[src/rtl/mem_arb_pkg.sv]
// mem_arb_pkg -- shared types and default widths for the memory port arbiter.
//
// Contents:
//   DEF_ADDR_W / DEF_DATA_W / DEF_STRB_W : default parameter values
//   state_t  : transaction FSM states (IDLE, REQ, RESP)
//   owner_t  : which requester owns the current transaction (OWN_I fetch, OWN_D data)
//   other_owner() : returns the opposite requester, used by the round-robin pointer
package mem_arb_pkg;

  localparam int DEF_ADDR_W = 32;
  localparam int DEF_DATA_W = 32;
  localparam int DEF_STRB_W = DEF_DATA_W / 8;

  typedef enum logic [1:0] {
    IDLE = 2'd0,
    REQ  = 2'd1,
    RESP = 2'd2
  } state_t;

  typedef enum logic {
    OWN_I = 1'b0,
    OWN_D = 1'b1
  } owner_t;

  function automatic owner_t other_owner(input owner_t o);
    return (o == OWN_I) ? OWN_D : OWN_I;
  endfunction

endpackage

[src/rtl/mem_arb_pick.sv]
// mem_arb_pick -- grant selection between the fetch and data requesters.
//
// Ports:
//   clk, rst   : clock / synchronous active-high reset (present only when the
//                round-robin pointer exists, i.e. MEM_ARB_RR_EN is defined)
//   pick_en    : arbiter is free to grant this cycle
//   i_req      : fetch request
//   d_req      : data request
//   gnt_any    : a grant is issued this cycle
//   gnt_owner  : which requester receives it (valid when gnt_any)
//
// Build option MEM_ARB_RR_EN: when defined, a tie is resolved in favour of the
// requester that was not granted last (pointer starts favouring fetch). When
// undefined, data always wins a tie.
module mem_arb_pick
  import mem_arb_pkg::*;
(
`ifdef MEM_ARB_RR_EN
  input  logic   clk,
  input  logic   rst,
`endif
  input  logic   pick_en,
  input  logic   i_req,
  input  logic   d_req,
  output logic   gnt_any,
  output owner_t gnt_owner
);

`ifdef MEM_ARB_RR_EN
  // Requester that wins the next tie.
  owner_t prio_reg;

  always_ff @(posedge clk) begin
    if (rst) begin
      prio_reg <= OWN_I;
    end else if (gnt_any) begin
      prio_reg <= other_owner(gnt_owner);
    end
  end

  always_comb begin
    gnt_any   = pick_en && (i_req || d_req);
    gnt_owner = OWN_I;
    if (i_req && d_req) begin
      gnt_owner = prio_reg;
    end else if (d_req) begin
      gnt_owner = OWN_D;
    end
  end
`else
  always_comb begin
    gnt_any   = pick_en && (i_req || d_req);
    gnt_owner = d_req ? OWN_D : OWN_I;
  end
`endif

endmodule

[src/rtl/mem_port_arbiter.sv]
// mem_port_arbiter -- shares one memory request/response port between a fetch
// (read-only) requester and a data (read/write) requester, with at most one
// transaction outstanding.
//
// Ports:
//   clk, rst                         : clock, synchronous active-high reset
//   i_req/i_addr -> i_gnt            : fetch request, one-cycle grant pulse
//   i_rvalid/i_rdata                 : fetch response
//   d_req/d_we/d_addr/d_wdata/d_wstrb -> d_gnt : data request, grant pulse
//   d_rvalid/d_rdata                 : data response (read data or write ack)
//   mem_valid/mem_ready              : memory request handshake
//   mem_we/mem_addr/mem_wdata/mem_wstrb : memory request payload
//   mem_rvalid/mem_rdata             : memory response, one per accepted request
//
// Flow: IDLE grants (combinationally, same cycle as the request) and latches
// the payload; REQ drives mem_valid until mem_ready; RESP waits for mem_rvalid
// and routes it to the owner. Build option MEM_ARB_RR_EN selects round-robin
// tie-breaking inside mem_arb_pick; otherwise data beats fetch.
module mem_port_arbiter
  import mem_arb_pkg::*;
#(
  parameter int ADDR_W = DEF_ADDR_W,
  parameter int DATA_W = DEF_DATA_W,
  parameter int STRB_W = DATA_W / 8
) (
  input  logic              clk,
  input  logic              rst,
  input  logic              i_req,
  input  logic [ADDR_W-1:0] i_addr,
  output logic              i_gnt,
  output logic              i_rvalid,
  output logic [DATA_W-1:0] i_rdata,
  input  logic              d_req,
  input  logic              d_we,
  input  logic [ADDR_W-1:0] d_addr,
  input  logic [DATA_W-1:0] d_wdata,
  input  logic [STRB_W-1:0] d_wstrb,
  output logic              d_gnt,
  output logic              d_rvalid,
  output logic [DATA_W-1:0] d_rdata,
  output logic              mem_valid,
  input  logic              mem_ready,
  output logic              mem_we,
  output logic [ADDR_W-1:0] mem_addr,
  output logic [DATA_W-1:0] mem_wdata,
  output logic [STRB_W-1:0] mem_wstrb,
  input  logic              mem_rvalid,
  input  logic [DATA_W-1:0] mem_rdata
);

  state_t              state_reg, state_next;
  owner_t              owner_reg;
  logic                we_reg;
  logic [ADDR_W-1:0]   addr_reg;
  logic [DATA_W-1:0]   wdata_reg;
  logic [STRB_W-1:0]   wstrb_reg;

  logic                pick_en;
  logic                gnt_any;
  owner_t              gnt_owner;
  logic                resp_hit;

  // Grants are only offered in IDLE and never while reset is held, so a
  // request present during reset cannot produce a grant pulse.
  assign pick_en = (state_reg == IDLE) && !rst;

  mem_arb_pick u_pick (
`ifdef MEM_ARB_RR_EN
    .clk       (clk),
    .rst       (rst),
`endif
    .pick_en   (pick_en),
    .i_req     (i_req),
    .d_req     (d_req),
    .gnt_any   (gnt_any),
    .gnt_owner (gnt_owner)
  );

  assign i_gnt = gnt_any && (gnt_owner == OWN_I);
  assign d_gnt = gnt_any && (gnt_owner == OWN_D);

  // Next-state logic. mem_rvalid outside RESP is simply not looked at, which
  // also discards a late response belonging to a transaction killed by reset.
  always_comb begin
    state_next = state_reg;
    unique case (state_reg)
      IDLE: if (gnt_any)    state_next = REQ;
      REQ:  if (mem_ready)  state_next = RESP;
      RESP: if (mem_rvalid) state_next = IDLE;
      default:              state_next = IDLE;
    endcase
  end

  always_ff @(posedge clk) begin
    if (rst) begin
      state_reg <= IDLE;
      owner_reg <= OWN_I;
      we_reg    <= 1'b0;
      addr_reg  <= '0;
      wdata_reg <= '0;
      wstrb_reg <= '0;
    end else begin
      state_reg <= state_next;
      // Payload is captured only at grant, keeping it stable through REQ.
      if (gnt_any) begin
        owner_reg <= gnt_owner;
        if (gnt_owner == OWN_D) begin
          we_reg    <= d_we;
          addr_reg  <= d_addr;
          wdata_reg <= d_we ? d_wdata : '0;
          wstrb_reg <= d_we ? d_wstrb : {STRB_W{1'b1}};
        end else begin
          we_reg    <= 1'b0;
          addr_reg  <= i_addr;
          wdata_reg <= '0;
          wstrb_reg <= {STRB_W{1'b1}};
        end
      end
    end
  end

  assign mem_valid = (state_reg == REQ);
  assign mem_we    = we_reg;
  assign mem_addr  = addr_reg;
  assign mem_wdata = wdata_reg;
  assign mem_wstrb = wstrb_reg;

  // Response routing is combinational from mem_rvalid; rdata is forced to zero
  // outside the response cycle so idle outputs are quiet.
  assign resp_hit = (state_reg == RESP) && mem_rvalid && !rst;
  assign i_rvalid = resp_hit && (owner_reg == OWN_I);
  assign d_rvalid = resp_hit && (owner_reg == OWN_D);
  assign i_rdata  = i_rvalid ? mem_rdata : '0;
  assign d_rdata  = d_rvalid ? mem_rdata : '0;

endmodule

[config.mk]
export PLATFORM = asap7
export DESIGN_NAME = mem_port_arbiter
export DESIGN_NICKNAME = d
export VERILOG_FILES = /design/src/rtl/mem_arb_pkg.sv /design/src/rtl/mem_arb_pick.sv /design/src/rtl/mem_port_arbiter.sv
export SDC_FILE = /design/constraint.sdc
export NUM_CORES = 1
export LEC_CHECK = 0
export BUFFER_PORTS_ARGS = -buffer_cell BUFx4_ASAP7_75t_R
export CAP_MARGIN = 20
export CORE_ASPECT_RATIO = 1.5
export CORE_MARGIN = 1.2
export CORE_UTILIZATION = 44
export CORNER = BC
export DETAILED_ROUTE_END_ITERATION = 8
export GPL_ROUTABILITY_DRIVEN = 1
export HOLD_SLACK_MARGIN = 12.0
export PLACE_DENSITY = 0.9
export SLEW_MARGIN = 20
export SYNTH_ARGS = -nofsm -noshare
export SYNTH_HDL_FRONTEND = slang
export SYNTH_SLANG_ARGS = --single-unit
[constraint.sdc]
# times in ps, capacitances in fF
create_clock -name clk -period 310 [get_ports clk]
set_input_delay 93 -clock clk [delete_from_list [all_inputs] [get_ports clk]]
set_output_delay 93 -clock clk [all_outputs]
set_load 0.5 [all_outputs]
==> impl_metrics.toml, run 1 <==
[clocking]
clk_path_buf_depth = 2
cts_buffers = 9
htree_levels = 3
clk_pin_slew_ps = 17
clock_sinks = 72
root_buffer = "BUFx4"
ctsHoldBuffers = 0
cts_tree = "built"
clk_latency_ps = 45

[sta]
min_period_ps = 308.9
finalWorstSetupSlack_ps = 1.060
post-route-period-util = 0.9966
fmax_ghz = 3.237
hold_violations = 0
grt_setup_unrepaired = "false"
slew_viol_final = 0
fin_skew_ps = 1.934
worst_pin_slew_ps = 101.8
slew_headroom = 0.6818
setup_viol = 0
fin_tns_setup_ps = 0

[finish]
final_core_util = 0.7245
layout.nets = 834
seqCellArea_um2 = 21.01
diodes = 0
area_growth_pct = 58.42
drive_gt1_frac = 0.6767
fill_cells = 584
finalNonFillerCells = 795
multi_input_area_um2 = 24.42

[power]
clockPowerShare = 0.310
swShare = 0.2358
p_seq_frac = 0.417
combPwrFrac = 0.273
internal-power_mw = 0.7354
powerDensity_nw_per_um2 = 11570
p_leak_nw = 59.22
ir_drop_v = 0.003977
p_sw_mw = 0.2269

[synth]
synth.distinct_cells = 25
yosysWarningCount = 1
syn-mean-instance-area_um2 = 0.1212
syn_inst = 433
synthXorXnorAreaFrac = 0
yosysSeqAreaShare = 0.4000
syn_area_um2 = 52.49
synth_top_area_share = 0.4000
synthAdderAreaFrac = 0
synth_compound_area_frac = 0.2217
synth_comb_area_leader = "simple AND/OR/NAND/NOR gates"
synth.largest_area_cell = "DFFHQNx1"
ys_seq_elements = 72
synthesis.nets = 572
synth-simple-area-share = 0.2436
ys_top_cells_by_area = "DFFHQNx1 40%, AND2x2 16%, OA211x2 7.6%"

[flow_run]
maxCapViolCount = 0

[worst_setup_path]
worst_setup_path_start_kind = "input pin"
required_ps = 217
critPathMaxFanout = 27
worstRegToRegCells = 3
regToRegEndpoint = "mem_addr[7]"
arrival_ps = 216
rrSetupSlack_ps = 113
crit_end = "d_rdata[31]"
crit_path_end_kind = "primary output"
crit_start = "rst"
r2r-start = "state_reg[0]"
path_class = "in -> out"

[grt]
grt_start_max_net_pins = 51
grt_util_all_layers = 0.1030
grt_overflow = 0
grt_pass1_vias = 4846
grt_pass1_wl_mm = 2.349

[place]
place_ws_ps = 4.755
placedCellCount = 780
io_buffer_count = 276
hpwl_mm = 1.299
place_congestion = 0.5630

[floorplanning]
ios = 277
core_um2 = 114.8
fp-row-count = 48
die-area_um2 = 178.5
die_h_um = 15.78
die_w_um = 11.32
initial_core_util = 0.4573

[routing]
via_count = 4753
first_iter_violations = 114
wl_mm = 1.550
wire_per_inst_um = 1.950
dr.pass1.iters = 4
antenna_left = 0
vias_per_cell = 5.979
drc_errors = 0

[min_path]
worstHoldPathType = "reg -> reg"

[outcome]
status = "finished, final reports clean"
-- placed cells by master, fill, tap and decap left out, drive strengths merged --
cell type | netlist | routed
BUF | 36 | 300
AND4 | 1 | 1
AO21 | 32 | 32
AOI221 | 4 | 4
AND2 | 97 | 97
AO32 | 32 | 32
NAND2 | 1 | 1
DFFHQN | 72 | 72
OA211 | 34 | 34
AND3 | 2 | 2
OA21 | 2 | 2
INV | 79 | 81
OR2 | 32 | 32
AOI21 | 1 | 1
AND5 | 4 | 4
OR3 | 2 | 2
NOR2 | 2 | 2
-- through the flow --
step / hold slack [ps] / cell area [um^2] / power [mW]
2_1_floorplan: 40.51 / 52.49 / 0.5631
3_3_place_gp: 41.80 / 80.95 / 0.6730
3_5_place_dp: 41.59 / 80.95 / 0.6766
4_1_cts: 42.57 / 83.14 / 0.9662
5_1_grt: 44.78 / 83.15 / 0.9877
6_report: 42.55 / 83.15 / 0.9624
-- power by group through the flow --
stage               clock network, mW  registers [mW]  logic [mW]
CTS                             0.301           0.401       0.264
floorplan                           0           0.411       0.152
detailed placement                  0           0.414       0.263
finish                          0.299           0.401       0.263
global route                    0.311           0.402       0.274
global placement                    0           0.413       0.260
-- cell families after synthesis --
kind of cell	Yosys count
and+or+nand+nor	141
buffers and inverters	115
AOI/OAI and AO/OA	105
DFF	72
-- critical path, stage by stage --
cell,delay (ps)
BUFx4,17
INVx3,7
AND5x1,34
BUFx6f,21
AND2x2,19
BUFx4,17
-- worst min-delay path by stage --
stage | from | endpoint | slack (ps) | cells after the start
final | mem_wstrb[2] | mem_wstrb[2] | 43 | 1
after CTS | mem_wstrb[2] | mem_wstrb[2] | 43 | 1
after global routing | mem_wstrb[0] | mem_wstrb[0] | 45 | 1
after detailed placement | mem_wstrb[2] | mem_wstrb[2] | 42 | 1
after global placement | mem_wstrb[1] | mem_wstrb[1] | 42 | 1
after floorplan | mem_wstrb[0] | mem_wstrb[0] | 41 | 1
-- cell usage after synthesis (all sizes together) --
master / instances
AND2: 97
AND3: 2
AND4: 1
AND5: 4
AO21: 32
AO32: 32
AOI21: 1
AOI221: 4
BUF: 36
DFFHQN: 72
INV: 79
NAND2: 1
NOR2: 2
OA21: 2
OA211: 34
OR2: 32
OR3: 2
-- layer usage --
metal / vias up / global-route usage / routed length, um
M4: 153 / 0.05169 / 201
M3: 378 / 0.2044 / 703
M7: - / 0 / 0
M1: 1939 / - / -
M2: 2283 / 0.1921 / 495
M6: 0 / 0 / 0
M5: 0 / 0.05822 / 150
-- what timing repair did --
action / 4_1_cts / 5_1_grt
endpoints found under the setup margin: 18 / 52
setup buffers: 0 / 0
cloned: 0 / 0
pin swaps: 0 / 0
gates resized for setup: 1 / 1
-- area by class of cell --
cell class                 instances  area share
clock buffer                      13     0.02385
clock inverter                     2    0.002280
inverter                          79     0.04208
multi-input combinational        246      0.2937
sequential                        72      0.2527
tap                               96     0.03367
timing repair buffer             287      0.3517
Note: power is estimated with default switching activity, not from simulation.
==> inputs of run 2 (changes only) <==
--- a/config.mk
+++ b/config.mk
@@ -7,7 +7,7 @@
 export LEC_CHECK = 0
 export BUFFER_PORTS_ARGS = -buffer_cell BUFx4_ASAP7_75t_R
 export CAP_MARGIN = 20
-export CORE_ASPECT_RATIO = 1.5
+export CORE_ASPECT_RATIO = 0.7
 export CORE_MARGIN = 1.2
 export CORE_UTILIZATION = 44
 export CORNER = BC
==> run 2 against run 1 <==
- via count increased by 2.5%
- final cell count decreased by 3.6%
- register-to-register slack worse by 7 ps
- critical path depth unchanged
- sequential power hardly changed
- largest power group unchanged
==> impl_metrics.toml, run 2 (same netlist as run 1, synthesis figures left out) <==
[worst_setup_path]
cp_top_family = "buffers and inverters"
cp_cell_sequence = "BUFx4, INVx3, AND5x1, BUFx6f, AND2x2, BUFx4"
rrSetupSlack_ps = 105
path_class = "in -> out"
cp.buffers_inverters = 4
critPathMostFrequentCell = "BUFx4"
crit_path_end_kind = "primary output"
slowest_stage = "AND5x1"
cp_slowest_stage_delay_ps = 36
arrival_ps = 212
critPathMaxFanout = 18
required_ps = 217
worst_setup_path_start_kind = "input pin"

[routing]
wire_per_inst_um = 2.099
vias_per_cell = 6.362
first_iter_violations = 113
wl_mm = 1.608
drc_errors = 0
dr.pass1.iters = 4
antenna_left = 0
via_count = 4873

[grt]
grt_util_all_layers = 0.1090
grt-busiest-layer = "M2"
gr-usage-m2 = 0.2202
grt_overflow = 0
grt_start_max_net_pins = 71
m3_usage = 0.1839
grt_pass1_vias = 4880
grt_pass1_wl_mm = 2.513
grt.m4_usage = 0.08098

[place]
io_buffer_count = 276
place_congestion = 0.5494
hpwl_mm = 1.316

[floorplanning]
die_h_um = 11.54
die-area_um2 = 178.3
die_w_um = 15.45
fp-row-count = 33
initial_core_util = 0.4545
core_um2 = 115.5
ios = 277

[clocking]
clk_path_buf_depth = 2
cts_buffers = 9
clk_latency_ps = 46
clk_pin_slew_ps = 19
clock_sinks = 72
cts_tree = "built"
root_buffer = "BUFx4"
htree_levels = 3

[power]
clockPowerShare = 0.331
powerDensity_nw_per_um2 = 12010
p_sw_mw = 0.2384
ir_drop_v = 0.003700
swShare = 0.2398
internal-power_mw = 0.7560
p_leak_nw = 59.87
combPwrFrac = 0.266
p_seq_frac = 0.403

[sta]
fin_skew_ps = 2.028
slew_headroom = 0.6189
fin_tns_setup_ps = 0
min_period_ps = 305.3
fmax_ghz = 3.276
grt_setup_unrepaired = "false"
setup_viol = 0
post-route-period-util = 0.9847
hold_violations = 0
slew_viol_final = 0
worst_pin_slew_ps = 121.9

[finish]
area_growth_pct = 57.69
final_common_cell = "BUFx4"
drive_gt1_frac = 0.6771
layout.nets = 834
layout_common_cells = "285 x BUFx4, 97 x AND2x2, 77 x INVx1"
diodes = 0
final_core_util = 0.7168

[flow_run]
maxCapViolCount = 0

[outcome]
status = "finished, final reports clean"

[min_path]
worstHoldPathType = "reg -> reg"
[run 2: cell count changes in the layout (fill, tap and decap cells not counted), sizes merged]
cell  delta
INV      +1
[run 2: cell type report]
type / instances / area [um^2]
multi-input combinational: 246 / 24.42
clock buffer: 13 / 2.143
inverter: 79 / 3.499
sequential: 72 / 21.01
fill: 565 / 32.70
tap: 66 / 1.925
timing repair buffer: 287 / 29.48
clock inverter: 3 / 0.2916
[run 2: what timing repair did]
action | in CTS | in global routing
hold buffers | 0 | 0
setup endpoints to repair | 0 | 64
resized for setup | 0 | 2
endpoints found under the hold margin | 0 | 0
setup buffers | 0 | 0
[run 2: path summary, 6_finish.rpt]
check | start | to | cells after the start
worst max-delay path | rst | i_rdata[29] | 6
worst min register to register | mem_wstrb[0] | mem_wstrb[0] | 1
worst max register to register | state_reg[0] | mem_addr[4] | 3
worst min-delay path | mem_wstrb[0] | mem_wstrb[0] | 1
[run 2: power groups by stage]
stage               Clock (mW)  Combinational, mW  Sequential (mW)
finish                   0.329              0.264            0.401
global placement             0              0.262            0.413
floorplan                    0              0.152            0.411
CTS                      0.330              0.266            0.401
detailed placement           0              0.265            0.414
global route             0.341              0.276            0.402
[run 2: metal layers]
metal | vias to the layer above | wire, um
M1 | 1940 | -
M2 | 2384 | 572
M3 | 412 | 634
M4 | 137 | 257
M5 | 0 | 144
M6 | 0 | 0
M7 | - | 0
[run 2: metrics by stage]
step | setup slack, ps | instance area (um^2) | power, mW | instances | hold WS (ps)
floorplan | 16.23 | 52.49 | 0.5631 | 433 | 40.51
global placement | 8.660 | 80.31 | 0.6750 | 750 | 41.97
detailed placement | 7.060 | 80.31 | 0.6781 | 750 | 41.79
CTS | 0.04732 | 82.74 | 0.9967 | 766 | 42.81
global route | 1.008 | 82.77 | 1.019 | 766 | 44.01
finish | 4.734 | 82.77 | 0.9944 | 766 | 42.54
